--- src/rtl/dmac_if.sv ---
// Bus-side signal bundle of the single-channel DMA controller: CPU hold handshake,
// peripheral request/acknowledge, register setup port, strobes, address and data.
interface dmac_if;
  logic        HLDA;
  logic        BG;
  logic        DREQ;
  logic        RDY;
  logic        REGW;
  logic [1:0]  REGSEL;
  logic [15:0] Setup;
  logic [7:0]  Data_in;
  logic        HLD;
  logic        DACK;
  logic        MEMR;
  logic        MEMW;
  logic        IOR;
  logic        IOW;
  logic        EOP;
  logic [15:0] Addrbus;
  logic [7:0]  Data_out;

  modport master (
    input  HLDA, BG, DREQ, RDY, REGW, REGSEL, Setup, Data_in,
    output HLD, DACK, MEMR, MEMW, IOR, IOW, EOP, Addrbus, Data_out
  );

  modport slave (
    output HLDA, BG, DREQ, RDY, REGW, REGSEL, Setup, Data_in,
    input  HLD, DACK, MEMR, MEMW, IOR, IOW, EOP, Addrbus, Data_out
  );
endinterface

--- src/rtl/dmac.sv ---
// Single-channel 8-bit DMA controller: requests the bus, moves one byte per READ/WRITE
// pair through a single byte latch, and pulses EOP when the programmed count expires.
module dmac (
  input  logic   CLK,
  input  logic   RST,
  dmac_if.master bus
);

  localparam int unsigned AW = 16;
  localparam int unsigned DW = 8;
  localparam int unsigned CW = 16;

  typedef enum logic [2:0] {
    S_IDLE, S_REQ, S_READ, S_WRITE, S_UPDATE, S_RELEASE, S_DONE
  } state_e;

  state_e        state_q;
  logic [1:0]    dir_q;
  logic          en_q;
  logic          dec_q;
  logic [1:0]    xfer_q;
  logic [CW-1:0] count_q;
  logic [AW-1:0] addr_q;
  logic [DW-1:0] latch_q;
  logic          hld_q, dack_q, memr_q, memw_q, ior_q, iow_q, eop_q;
  logic [AW-1:0] addrbus_q;

  logic          grant;
  logic          src_mem, src_io, dst_mem, dst_io;
  logic          steal;
  logic          start;
  logic [AW-1:0] addr_d;
  logic [CW-1:0] count_d;

  // Direction decode: verify mode (11) raises no strobe on either side.
  assign grant   = bus.HLDA | bus.BG;
  assign src_mem = (dir_q == 2'b10) || (dir_q == 2'b01);
  assign src_io  = (dir_q == 2'b00);
  assign dst_mem = (dir_q == 2'b00) || (dir_q == 2'b01);
  assign dst_io  = (dir_q == 2'b10);
  assign steal   = (xfer_q == 2'b10);
  assign start   = en_q & bus.DREQ & ~bus.REGW & (count_q != CW'(0));
  assign addr_d  = dec_q ? addr_q - AW'(1) : addr_q + AW'(1);
  assign count_d = count_q - CW'(1);

  always_ff @(posedge CLK or posedge RST) begin
    if (RST) begin
      state_q   <= S_IDLE;
      dir_q     <= '0;
      en_q      <= 1'b0;
      dec_q     <= 1'b0;
      xfer_q    <= '0;
      count_q   <= '0;
      addr_q    <= '0;
      latch_q   <= '0;
      hld_q     <= 1'b0;
      dack_q    <= 1'b0;
      memr_q    <= 1'b0;
      memw_q    <= 1'b0;
      ior_q     <= 1'b0;
      iow_q     <= 1'b0;
      eop_q     <= 1'b0;
      addrbus_q <= '0;
    end else begin
      dack_q    <= 1'b0;
      memr_q    <= 1'b0;
      memw_q    <= 1'b0;
      ior_q     <= 1'b0;
      iow_q     <= 1'b0;
      eop_q     <= 1'b0;
      addrbus_q <= '0;
      unique case (state_q)
        S_IDLE: begin
          if (bus.REGW) begin
            unique case (bus.REGSEL)
              2'b00: begin
                dir_q  <= bus.Setup[1:0];
                en_q   <= bus.Setup[4];
                dec_q  <= bus.Setup[5];
                xfer_q <= bus.Setup[7:6];
              end
              2'b01:   count_q <= bus.Setup;
              2'b10:   addr_q  <= bus.Setup;
              default: ;
            endcase
          end else if (start) begin
            state_q <= S_REQ;
            hld_q   <= 1'b1;
          end
        end
        S_REQ: begin
          if (grant) begin
            state_q   <= S_READ;
            dack_q    <= 1'b1;
            addrbus_q <= addr_q;
            memr_q    <= src_mem;
            ior_q     <= src_io;
          end
        end
        // A phase only completes if its strobe was actually on the bus this cycle.
        S_READ: begin
          addrbus_q <= addr_q;
          if (grant) begin
            dack_q <= 1'b1;
            if (dack_q && bus.RDY) begin
              state_q <= S_WRITE;
              latch_q <= bus.Data_in;
              memw_q  <= dst_mem;
              iow_q   <= dst_io;
            end else begin
              memr_q <= src_mem;
              ior_q  <= src_io;
            end
          end
        end
        S_WRITE: begin
          if (grant) begin
            if (dack_q && bus.RDY) begin
              state_q <= S_UPDATE;
            end else begin
              dack_q    <= 1'b1;
              addrbus_q <= addr_q;
              memw_q    <= dst_mem;
              iow_q     <= dst_io;
            end
          end else begin
            addrbus_q <= addr_q;
          end
        end
        S_UPDATE: begin
          addr_q  <= addr_d;
          count_q <= count_d;
          if (count_d == CW'(0)) begin
            state_q <= S_DONE;
            hld_q   <= 1'b0;
            eop_q   <= 1'b1;
            en_q    <= 1'b0;
          end else if (!steal && bus.DREQ) begin
            state_q   <= S_READ;
            dack_q    <= grant;
            addrbus_q <= addr_d;
            memr_q    <= grant & src_mem;
            ior_q     <= grant & src_io;
          end else begin
            state_q <= S_RELEASE;
            hld_q   <= 1'b0;
          end
        end
        S_RELEASE: begin
          if (bus.DREQ) begin
            state_q <= S_REQ;
            hld_q   <= 1'b1;
          end else begin
            state_q <= S_IDLE;
          end
        end
        S_DONE:  state_q <= S_IDLE;
        default: state_q <= S_IDLE;
      endcase
    end
  end

  assign bus.HLD      = hld_q;
  assign bus.DACK     = dack_q;
  assign bus.MEMR     = memr_q;
  assign bus.MEMW     = memw_q;
  assign bus.IOR      = ior_q;
  assign bus.IOW      = iow_q;
  assign bus.EOP      = eop_q;
  assign bus.Addrbus  = addrbus_q;
  assign bus.Data_out = latch_q;

endmodule

--- src/flat_wrapper.sv ---
// flat-port wrapper written by rule: the top's interface ports become plain ports
module dmac_flat 
  (CLK, RST, bus_HLDA, bus_BG, bus_DREQ, bus_RDY, bus_REGW, bus_REGSEL, bus_Setup, bus_Data_in, bus_HLD, bus_DACK, bus_MEMR, bus_MEMW, bus_IOR, bus_IOW, bus_EOP, bus_Addrbus, bus_Data_out);
  dmac_if bus_i ();
  input  logic CLK;
  input  logic RST;
  input wire logic [$bits(bus_i.HLDA)-1:0] bus_HLDA;
  input wire logic [$bits(bus_i.BG)-1:0] bus_BG;
  input wire logic [$bits(bus_i.DREQ)-1:0] bus_DREQ;
  input wire logic [$bits(bus_i.RDY)-1:0] bus_RDY;
  input wire logic [$bits(bus_i.REGW)-1:0] bus_REGW;
  input wire logic [$bits(bus_i.REGSEL)-1:0] bus_REGSEL;
  input wire logic [$bits(bus_i.Setup)-1:0] bus_Setup;
  input wire logic [$bits(bus_i.Data_in)-1:0] bus_Data_in;
  output wire logic [$bits(bus_i.HLD)-1:0] bus_HLD;
  output wire logic [$bits(bus_i.DACK)-1:0] bus_DACK;
  output wire logic [$bits(bus_i.MEMR)-1:0] bus_MEMR;
  output wire logic [$bits(bus_i.MEMW)-1:0] bus_MEMW;
  output wire logic [$bits(bus_i.IOR)-1:0] bus_IOR;
  output wire logic [$bits(bus_i.IOW)-1:0] bus_IOW;
  output wire logic [$bits(bus_i.EOP)-1:0] bus_EOP;
  output wire logic [$bits(bus_i.Addrbus)-1:0] bus_Addrbus;
  output wire logic [$bits(bus_i.Data_out)-1:0] bus_Data_out;
  assign bus_i.HLDA = bus_HLDA;
  assign bus_i.BG = bus_BG;
  assign bus_i.DREQ = bus_DREQ;
  assign bus_i.RDY = bus_RDY;
  assign bus_i.REGW = bus_REGW;
  assign bus_i.REGSEL = bus_REGSEL;
  assign bus_i.Setup = bus_Setup;
  assign bus_i.Data_in = bus_Data_in;
  assign bus_HLD = bus_i.HLD;
  assign bus_DACK = bus_i.DACK;
  assign bus_MEMR = bus_i.MEMR;
  assign bus_MEMW = bus_i.MEMW;
  assign bus_IOR = bus_i.IOR;
  assign bus_IOW = bus_i.IOW;
  assign bus_EOP = bus_i.EOP;
  assign bus_Addrbus = bus_i.Addrbus;
  assign bus_Data_out = bus_i.Data_out;
  dmac u_core (.CLK(CLK), .RST(RST), .bus(bus_i));
endmodule
--- config.mk ---
export PLATFORM = ihp-sg13g2
export DESIGN_NAME = dmac_flat
export DESIGN_NICKNAME = d
export VERILOG_FILES = /design/src/rtl/dmac_if.sv /design/src/rtl/dmac.sv /design/src/flat_wrapper.sv
export SDC_FILE = /design/constraint.sdc
export NUM_CORES = 1
export LEC_CHECK = 0
export BUFFER_PORTS_ARGS = -buffer_cell sg13g2_buf_2
export CORE_MARGIN = 17
export CORE_UTILIZATION = 53
export CTS_CLUSTER_DIAMETER = 50
export DETAILED_ROUTE_END_ITERATION = 7
export GPL_TIMING_DRIVEN = 0
export PLACE_DENSITY = 0.76
export SLEW_MARGIN = 20
export SYNTH_ARGS = -nofsm -noshare
export SYNTH_HDL_FRONTEND = slang
export SYNTH_SLANG_ARGS = --single-unit
--- constraint.sdc ---
create_clock -name CLK -period 1.9 [get_ports CLK]
set_input_delay 0.095 -clock CLK [delete_from_list [all_inputs] [get_ports CLK]]
set_output_delay 0.095 -clock CLK [all_outputs]
set_load 0.01 [all_outputs]
### Word level (Yosys, flattened, before mapping)

Cells that the tools add are included.

| storage, ports and cells | value |
|---|---|
| output and inout bits | 31 |
| logic and storage cells | 134 |
| input port bits | 33 |
| register bits after elaboration | 72 |

| cells by class | value |
|---|---|
| add/subtract/negate cells | 3 |
| reductions and logical operators | 20 |
| bitwise gates (word level) | 7 |
| eq/ne operators | 24 |
| mux-type cells | 64 |

Operator list:

| kind | number |
|---|---|
| $mux 16 | 10 |
| $pmux 16 s2 | 2 |
| $pmux 16 s4 | 1 |
| $mux 1 | 34 |
| $sub 16x1->16 const B | 2 |
| $mux 3 | 9 |
| $pmux 3 s6 | 1 |
| $add 16x1->16 const B | 1 |
| $logic_not 16->1 | 1 |
| $reduce_bool 16->1 | 1 |
| $ne 2x1->1 const B | 7 |
| $ne 2x2->1 const B | 6 |
| $pmux 1 s3 | 4 |
| $reduce_and 3->1 | 4 |
| $reduce_and 7->1 | 1 |
| $eq 2x2->1 const B | 3 |
| $eq 3x2->1 const B | 2 |
| $eq 3x3->1 const B | 2 |
| $pmux 1 s2 | 3 |
| $and 1x1->1 | 5 |
| $reduce_and 5->1 | 1 |
| $eq 2x1->1 const B | 2 |
| $logic_not 2->1 | 2 |
| $reduce_and 4->1 | 1 |
| other kinds (11) | 13 |

### Longest topological paths before layout

Gate-level depths: netlist of run 1.

| logic depth | value |
|---|---|
| word-level depth | 6 |
| gate-level depth with buffers | 9 |
| depth with buffers taken out | 6 |

### Worst setup path after synthesis of run 1

OpenSTA, ideal clock, no wires.

| path | value |
|---|---|
| path type | register to register |
| start point | reg u_core.count_q[3] |
| end point | reg u_core.state_q[0] |
| arrival | 1.155 ns |
| required time | 1.769 ns |
| stages on the path, launching flop included | 8 |
| slack | 0.614 ns |
| setup time | 0.131 ns |
| path through | dfrbpq_1 buf_8 nor4_2 nand4_1 or3_1 or3_1 nand4_1 nand4_1 |

| between the ends | value |
|---|---|
| cells in the longest elaborated chain, start to end | 4 |

Ends and longest elaborated chain:

| element | line | text |
|---|---|---|
| start, declared | dmac.sv:22 | `logic [CW-1:0] count_q;` |
| start signal, assigned | dmac.sv:82 | `2'b01: count_q <= bus.Setup;` |
| start signal, assigned | dmac.sv:132 | `count_q <= count_d;` |
| $sub 16x1->16 / $reduce_bool 16->1 (equally long branches) | dmac.sv:44, dmac.sv:42 |  |
| $logic_not 16->1 / $and 1x1->1 (equally long branches) | dmac.sv:133, dmac.sv:42 |  |
| $mux 3 / $ne 2x1->1 (equally long branches) | -- |  |
| $pmux 3 s6 / $reduce_and 7->1 (equally long branches) | -- |  |
| end signal, assigned | dmac.sv:48 | `state_q <= S_IDLE;` |
| end signal, assigned | dmac.sv:134 | `state_q <= S_DONE;` |
| end signal, assigned | dmac.sv:139 | `state_q <= S_READ;` |
| end, declared | dmac.sv:17 | `state_e state_q;` |

Parallel ways exist; a longest one is shown, timed or not.
A chain may end at the register's enable or synchronous reset.

### Final worst setup path of run 1

| path | value |
|---|---|
| start point | reg u_core.state_q[1] |
| end point | reg u_core.addrbus_q[1] (netlist: u_core.bus.Addrbus[1]) |

| between the ends | value |
|---|---|
| cells in the longest elaborated chain, start to end | 2 |

Ends and longest elaborated chain:

| element | line | text |
|---|---|---|
| start signal, assigned | dmac.sv:48 |  |
| start signal, assigned | dmac.sv:87 | `state_q <= S_REQ;` |
| start signal, assigned | dmac.sv:93 | `state_q <= S_READ;` |
| $eq 3x3->1 (tied with other cells) | dmac.sv:72 | `unique case (state_q)` |
| $pmux 16 s4 (*) | dmac.sv:72 |  |
| end signal, assigned | dmac.sv:95 | `addrbus_q <= addr_q;` |
| end signal, assigned | dmac.sv:102 | `addrbus_q <= addr_q;` |
| end signal, assigned | dmac.sv:122 | `addrbus_q <= addr_q;` |
| end, declared | dmac.sv:26 | `logic [AW-1:0] addrbus_q;` |

Mark *: on every way between the ends. The rest lies on a longest branch, timed or not.

==> metrics.cfg, run 1 <==
[finish]
fin_area_um2=9300
final_common_cell=buf_2
n_fill_cell=654
n_antenna_cell=0
final_cell_mix=79 x buf_2, 72 x dfrbpq_1, 55 x o21ai_1, 53 x buf_1
utilization_pct=66.7
seqCellArea_um2=3530
drive_gt1_share_pct=18.8
area_growth_pct=23.0
multi_input_area_um2=3400
fin_cells=634
nNetsFinal=661

[synthesis]
synth_nets=514
yosysWarnings=1
yosysUniqueCellTypes=33
postSynthAreaPerCell_um2=15.7
synthCells=481
ys_seq_elements=72
ys_seq_area_share_pct=46.6
syn_area_um2=7560

[clock_network]
cts_root_buffer=buf_4
cts_buffers=17
cts_tree=done
clk_pin_slew_worst_paths_ns=0.03
cts.path.max_buffers=2
clk_latency_ns=0.33
h-tree-depth=4
clock-sinks=72

[floorplan]
io_pins=64
num_rows=31
dieHeight_um=153
initial_core_util_pct=54.2
core_area_um2=13900
die_w_um=153
well_tap_count=0
die-area_um2=23600

[critical_path]
path_cells=buf_4 > buf_1 > nor2_2 > buf_2 > and2_1 > buf_2 > nand2_2 > buf_2 > nor2_2 > buf_2 > buf_4 > a21oi_1 > o21ai_1
slowest_stage=dfrbpq_1
crit_cells=13
worstPathMaxFanout=8
crit_path_end_kind=flop
critical-path-max-stage-delay_ns=0.17
worstSetupPathType=flop to flop
reg2reg_depth=13
path_buf_inv=7
crit_arrival_ns=1.95
path_common_cell=buf_2
crit_required_ns=2.08
startpoint_type=flop
crit_family=buffers and inverters

[detailed_routing]
firstDrtPassIters=4
via_count=4175
drc=0
post_drt_wl_per_cell_um=26.9
routed_wirelength_um=17100
routed_via_density=6.59
drtIter0Drc=354
ant_nets=0

[global_routing]
track_usage_pct=10.0
grt_pass1_vias=4027
antenna_found_initial=0
overflow=0
grt_pass1_wl_um=27100
grt_max_degree=17

[pwr]
vdd_drop_max_mv=7.12
total_power_mw=6.28
leakage_nw=361
powerDensity_nw_per_um2=676

[placement]
portBuffers=63
gp_congestion=0.459
dp_cells=582
dp_hpwl_um=13000
dpl_cell_area_um2=8410

[sta]
setup_violations=0
fin_crit_ns=1.77
clock_skew_ns=0.00668
rsz0062_at_grt=no
worst-slew-pin-transition_ns=0.365
hold_violations=0
maxSlewViolCount=0
fin_crit_sh_pct=93.4
fin_setup_tns_ns=0
drv_fanout=1
fmax_ghz=0.564
slew_headroom_pct=85.4

[run_status]
failed_checks=max-fanout violations
status=finished with violations

[min_path]
hold_depth=3
hold_path.class=primary input to flop

[flow_run]
maxCapViolations=0

==> what timing repair did <==
action,CTS,global route
hold buffers,25,0
pin swaps,0,1
gates resized for setup,4,9
setup buffers,0,2
endpoints found under the hold margin,34,0
endpoints found under the setup margin,13,40
==> tightest hold or removal path: stages <==
cell	delay [ns]
buf_2	0.08
a221oi_1	0.09
inv_1	0.03
==> cells in the mapped netlist <==
cell type,count,area share (%)
buf_4,5,0.96
xnor2_1,3,0.58
xor2_1,4,0.77
a221oi_1,17,3.3
a21o_1,4,0.67
nor4_1,12,1.7
nor2b_1,8,0.96
nand2b_1,10,1.2
nand2_1,41,3.9
and2_1,8,0.96
inv_1,33,2.4
and4_1,4,0.77
or2_1,11,1.3
nand3_1,13,1.6
nor3_2,1,0.22
a22oi_1,15,2.2
nor2_2,1,0.14
and3_1,3,0.50
nand2_2,2,0.29
buf_2,7,0.84
buf_8,7,2.2
nand3b_1,3,0.50
nor4_2,3,0.86
or3_1,5,0.84
a21oi_1,20,2.4
dfrbpq_1,72,47
o21ai_1,55,6.6
buf_1,23,2.2
mux2_1,19,4.6
nor3_1,26,3.1
nor2_1,37,3.6
or4_2,1,0.22
nand4_1,8,1.2
==> kinds of logic (layout without fill, tap and decap cells) <==
family,after synthesis,after routing,share of synthesized area [%]
AO/OA/AOI/OAI,111,111,15.1
XOR/XNOR,7,7,1.34
buffers and inverters,75,228,8.56
flip-flops,72,72,46.6
multiplexers,19,19,4.56
AND/OR/NAND/NOR,197,197,23.8
==> final timing paths <==
kind,start,endpoint,slack (ns)
setup / recovery,u_core.state_q[1]$_DFFE_PP0P_,u_core.bus.Addrbus[1]$_DFF_PP0_,0.13
hold / removal,bus_Setup[2],u_core.count_q[2]$_DFFE_PP0P_,0.01
setup reg to reg,u_core.state_q[1]$_DFFE_PP0P_,u_core.bus.Addrbus[1]$_DFF_PP0_,0.13
hold reg to reg,u_core.dir_q[0]$_DFFE_PP0P_,u_core.bus.IOR$_DFF_PP0_,0.30
max in group asynchronous,RST,u_core.addr_q[6]$_DFFE_PP0P_,0.97
min in group asynchronous,RST,u_core.xfer_q[0]$_DFFE_PP0P_,0.20
==> per-layer routing <==
layer | track usage, % | vias to the layer above | wire length [um]
Metal1 | - | 2049 | -
Metal2 | 26.1 | 1887 | 8450
Metal3 | 15.3 | 237 | 7410
Metal4 | 0 | 2 | 1170
Metal5 | 0 | - | 19
==> power breakdown <==
part,internal [mW],switching [mW],total (mW)
combinational,0.928,1.07,2.00
clock,0.647,0.431,1.08
sequential,2.98,0.224,3.21
==> flip-flops by register name (all words and copies together), names as in the netlist, 2 cells and up <==
register             flops
u_core.dir_q             2
u_core.state_q           3
u_core.xfer_q            2
u_core.bus.Data_out      8
u_core.count_q          16
u_core.bus.Addrbus      16
u_core.addr_q           16
==> stage by stage <==
step / worst slack (ns) / hold WS, ns
global route: 0.00957 / 0.00157
CTS: 0.0371 / 0.0000770
floorplan: 0.343 / 0.191
detailed placement: -0.0957 / 0.288
finish: 0.126 / 0.0132
global placement: -0.152 / 0.286
==> final cells by class <==
type	instances	share of cell area (%)
Sequential cell	72	37.9
Timing Repair Buffer	128	13.9
Inverter	33	1.93
Buffer	42	5.03
Clock inverter	8	0.468
Multi-Input combinational cell	334	36.5
Clock buffer	17	4.21
Note: power is estimated with default switching activity, not from simulation.
==> inputs of run 2 (changes only) <==
--- a/config.mk
+++ b/config.mk
@@ -11,7 +11,7 @@
 export CTS_CLUSTER_DIAMETER = 50
 export DETAILED_ROUTE_END_ITERATION = 7
 export GPL_TIMING_DRIVEN = 0
-export PLACE_DENSITY = 0.76
+export PLACE_DENSITY = 0.82
 export SLEW_MARGIN = 20
 export SYNTH_ARGS = -nofsm -noshare
 export SYNTH_HDL_FRONTEND = slang
==> run 2 against run 1 <==
The flow still finishes with violations (max-fanout violations). Register-to-register slack got worse by 0.03 ns. Final cell count down 0.47%. Routed wire length is 0.46% higher. Fmax fell by 1.8%. Count of clock-buffer cells in the layout is the same. Flip-flop and latch count is the same. Non-clock buffer count fell by 3. Combinational power hardly changed. Hold slack worse by 0.0082 ns. Power is essentially flat.
==> metrics.cfg, run 2 (synthesis results as in run 1) <==
[sta]
setup_violations=0  ; unchanged
whs_ns=0.00504  ; -0.00821 ns
clock_skew_ns=0.00375  ; -0.00293 ns
fin_crit_ns=1.81  ; +0.0321 ns
fmax_ghz=0.554  ; -1.8%
maxSlewViolCount=0  ; unchanged
worst-slew-pin-transition_ns=0.337  ; -0.0284 ns
rsz0062_at_grt=no
drv_fanout=1  ; unchanged
hold_violations=0  ; unchanged
slew_headroom_pct=86.6  ; +1.1 points
fin_crit_sh_pct=95.1  ; +1.7 points

[clock_network]
cts_buffers=17  ; unchanged
cts_root_buffer=buf_4
postCtsSetupBuffers=0  ; unchanged
cts_tree=done
clock-sinks=72  ; unchanged
clk_latency_ns=0.33  ; about the same
clk_pin_slew_worst_paths_ns=0.03  ; about the same
h-tree-depth=4  ; unchanged
cts.path.max_buffers=2  ; unchanged

[critical_path]
crit_arrival_ns=1.99  ; +0.04 ns
critical-path-max-stage-delay_ns=0.18  ; about the same
startpoint_type=flop
reg2reg_depth=13  ; unchanged
r2r_slack_ns=0.09  ; -0.03 ns
crit_required_ns=2.08  ; about the same
worstSetupPathType=flop to flop
path_common_cell=buf_2
rr_startpoint=u_core.state_q[0]$_DFFE_PP0P_
worstPathMaxFanout=8  ; unchanged
path_cells=buf_4 > buf_2 > nor2_2 > buf_2 > and2_1 > buf_2 > nand2_2 > buf_2 > nor2_2 > buf_2 > buf_4 > a21oi_1 > o21ai_1
r2r-end=u_core.bus.Addrbus[1]$_DFF_PP0_
crit_path_end_kind=flop
slowest_stage=dfrbpq_1

[min_path]
hold_path.class=primary input to flop
hold_depth=3  ; unchanged
hold_path_end=u_core.count_q[2]$_DFFE_PP0P_
holdCritStartpoint=bus_Setup[2]

[floorplan]
die-area_um2=23600  ; unchanged
core_area_um2=13900  ; unchanged
io_pins=64  ; unchanged
die_w_um=153  ; unchanged
dieHeight_um=153  ; unchanged
initial_core_util_pct=54.2  ; unchanged
well_tap_count=0  ; unchanged
num_rows=31  ; unchanged

[detailed_routing]
highest_layer=Metal5
drtIter0Drc=386  ; +9.0%
ant_nets=0  ; unchanged
via_count=4181  ; +0.14%
firstDrtPassIters=4  ; unchanged
routed_wirelength_um=17100  ; +0.46%
routed_via_density=6.63  ; +0.62%
route.metal3.wl_um=7200  ; -2.9%
post_drt_wl_per_cell_um=27.1  ; +0.94%
dr_wl_metal4_um=1320  ; +12%
wirelength_metal2_um=8540  ; +1.1%
drc=0  ; unchanged

[run_status]
status=finished with violations
failed_checks=max-fanout violations

[pwr]
leakage_nw=356  ; -1.3%
vdd_drop_max_mv=11.4  ; +59%
powerDensity_nw_per_um2=678  ; +0.36%
netSwitchingPower_mw=1.73  ; about the same
clkPwrFrac_pct=17.0  ; -0.2 points
swShare_pct=27.5  ; about the same
internal-power_mw=4.56  ; about the same
total_power_mw=6.29  ; about the same
p_comb_share_pct=31.8  ; about the same
seqPwrFrac_pct=51.2  ; +0.2 points

[global_routing]
grt_max_degree=17  ; unchanged
overflow=0  ; unchanged
track_usage_pct=9.99  ; -0.055 points
grt_pass1_vias=3960  ; -1.7%
grt_pass1_wl_um=26600  ; -1.7%
antenna_found_initial=0  ; unchanged

[finish]
final_common_cell=buf_2
drive_gt1_share_pct=18.9  ; +0.089 points
nNetsFinal=658  ; -0.45%
final_cell_mix=79 x buf_2, 72 x dfrbpq_1, 55 x o21ai_1, 51 x buf_1
fin_cells=631  ; -0.47%
fin_area_um2=9270  ; -0.33%
n_fill_cell=679  ; +3.8%
area_growth_pct=22.5
n_antenna_cell=0  ; unchanged
utilization_pct=66.5  ; -0.22 points

[flow_run]
maxCapViolations=0  ; unchanged

[placement]
dp_cells=582  ; unchanged
portBuffers=63  ; unchanged
dp_hpwl_um=12800  ; -1.1%
dpl_cell_area_um2=8410  ; unchanged
gp_congestion=0.471  ; +2.6%

## run 2: worst max-delay path by stage
stage / slack (ns) / to / startpoint / depth (start not counted)
CTS: 0.02 / u_core.count_q[5]$_DFFE_PP0P_ / u_core.state_q[0]$_DFFE_PP0P_ / 12
detailed placement: -0.15 / u_core.bus.Addrbus[1]$_DFF_PP0_ / u_core.state_q[0]$_DFFE_PP0P_ / 13
finish: 0.09 / u_core.bus.Addrbus[1]$_DFF_PP0_ / u_core.state_q[0]$_DFFE_PP0P_ / 13
global route: 0.006 / u_core.bus.Addrbus[1]$_DFF_PP0_ / u_core.state_q[0]$_DFFE_PP0P_ / 13
floorplan: 0.34 / u_core.addr_q[0]$_DFFE_PP0P_ / RST / 1
global placement: -0.14 / u_core.count_q[10]$_DFFE_PP0P_ / RST / 2
## run 2: power groups by stage
stage	Clock, mW	Combinational [mW]	Sequential [mW]
final	1.07	2.00	3.22
after global routing	1.15	2.20	3.26
after CTS	1.08	1.97	3.21
after detailed placement	0	1.92	3.23
after global placement	0	1.79	3.21
after floorplan	0	1.28	3.25
## run 2: final cells by class
cell class	count	area (um^2)	share of cell area, %
Buffer	42	468	5.05
Clock buffer	17	392	4.23
Clock inverter	8	43.5	0.470
Inverter	33	180	1.94
Multi-Input combinational cell	334	3400	36.6
Sequential cell	72	3530	38.1
Timing Repair Buffer	125	1260	13.6
## run 2: metrics by stage
step | TNS [ns] | worst slack, ns
after floorplan | 0 | 0.343
after global placement | -8.66 | -0.143
after detailed placement | -0.714 | -0.145
after CTS | 0 | 0.0198
after global routing | 0 | 0.00607
final | 0 | 0.0937
## run 2: timing repair
action,CTS,global route
gates cloned,0,0
hold endpoints to repair,29,0
endpoints found under the setup margin,14,43
pin swaps,0,1
gates resized for setup,5,8
hold buffers,24,0
## run 2: metal layers
layer | vias to the layer above | GRT usage (%)
Metal2 | 1890 | 26.3
Metal1 | 2037 | -
Metal5 | - | 0
Metal4 | 10 | 0.388
Metal3 | 244 | 14.8
## run 2: worst max-delay path, delay by kind of cell (launching register included)
| family | cells | cell delay (ns) |
|---|---|---|
| DFF | 1 | 0.18 |
| buffers and inverters | 7 | 0.85 |
| and+or+nand+nor | 4 | 0.37 |
| AOI/OAI and AO/OA | 2 | 0.25 |
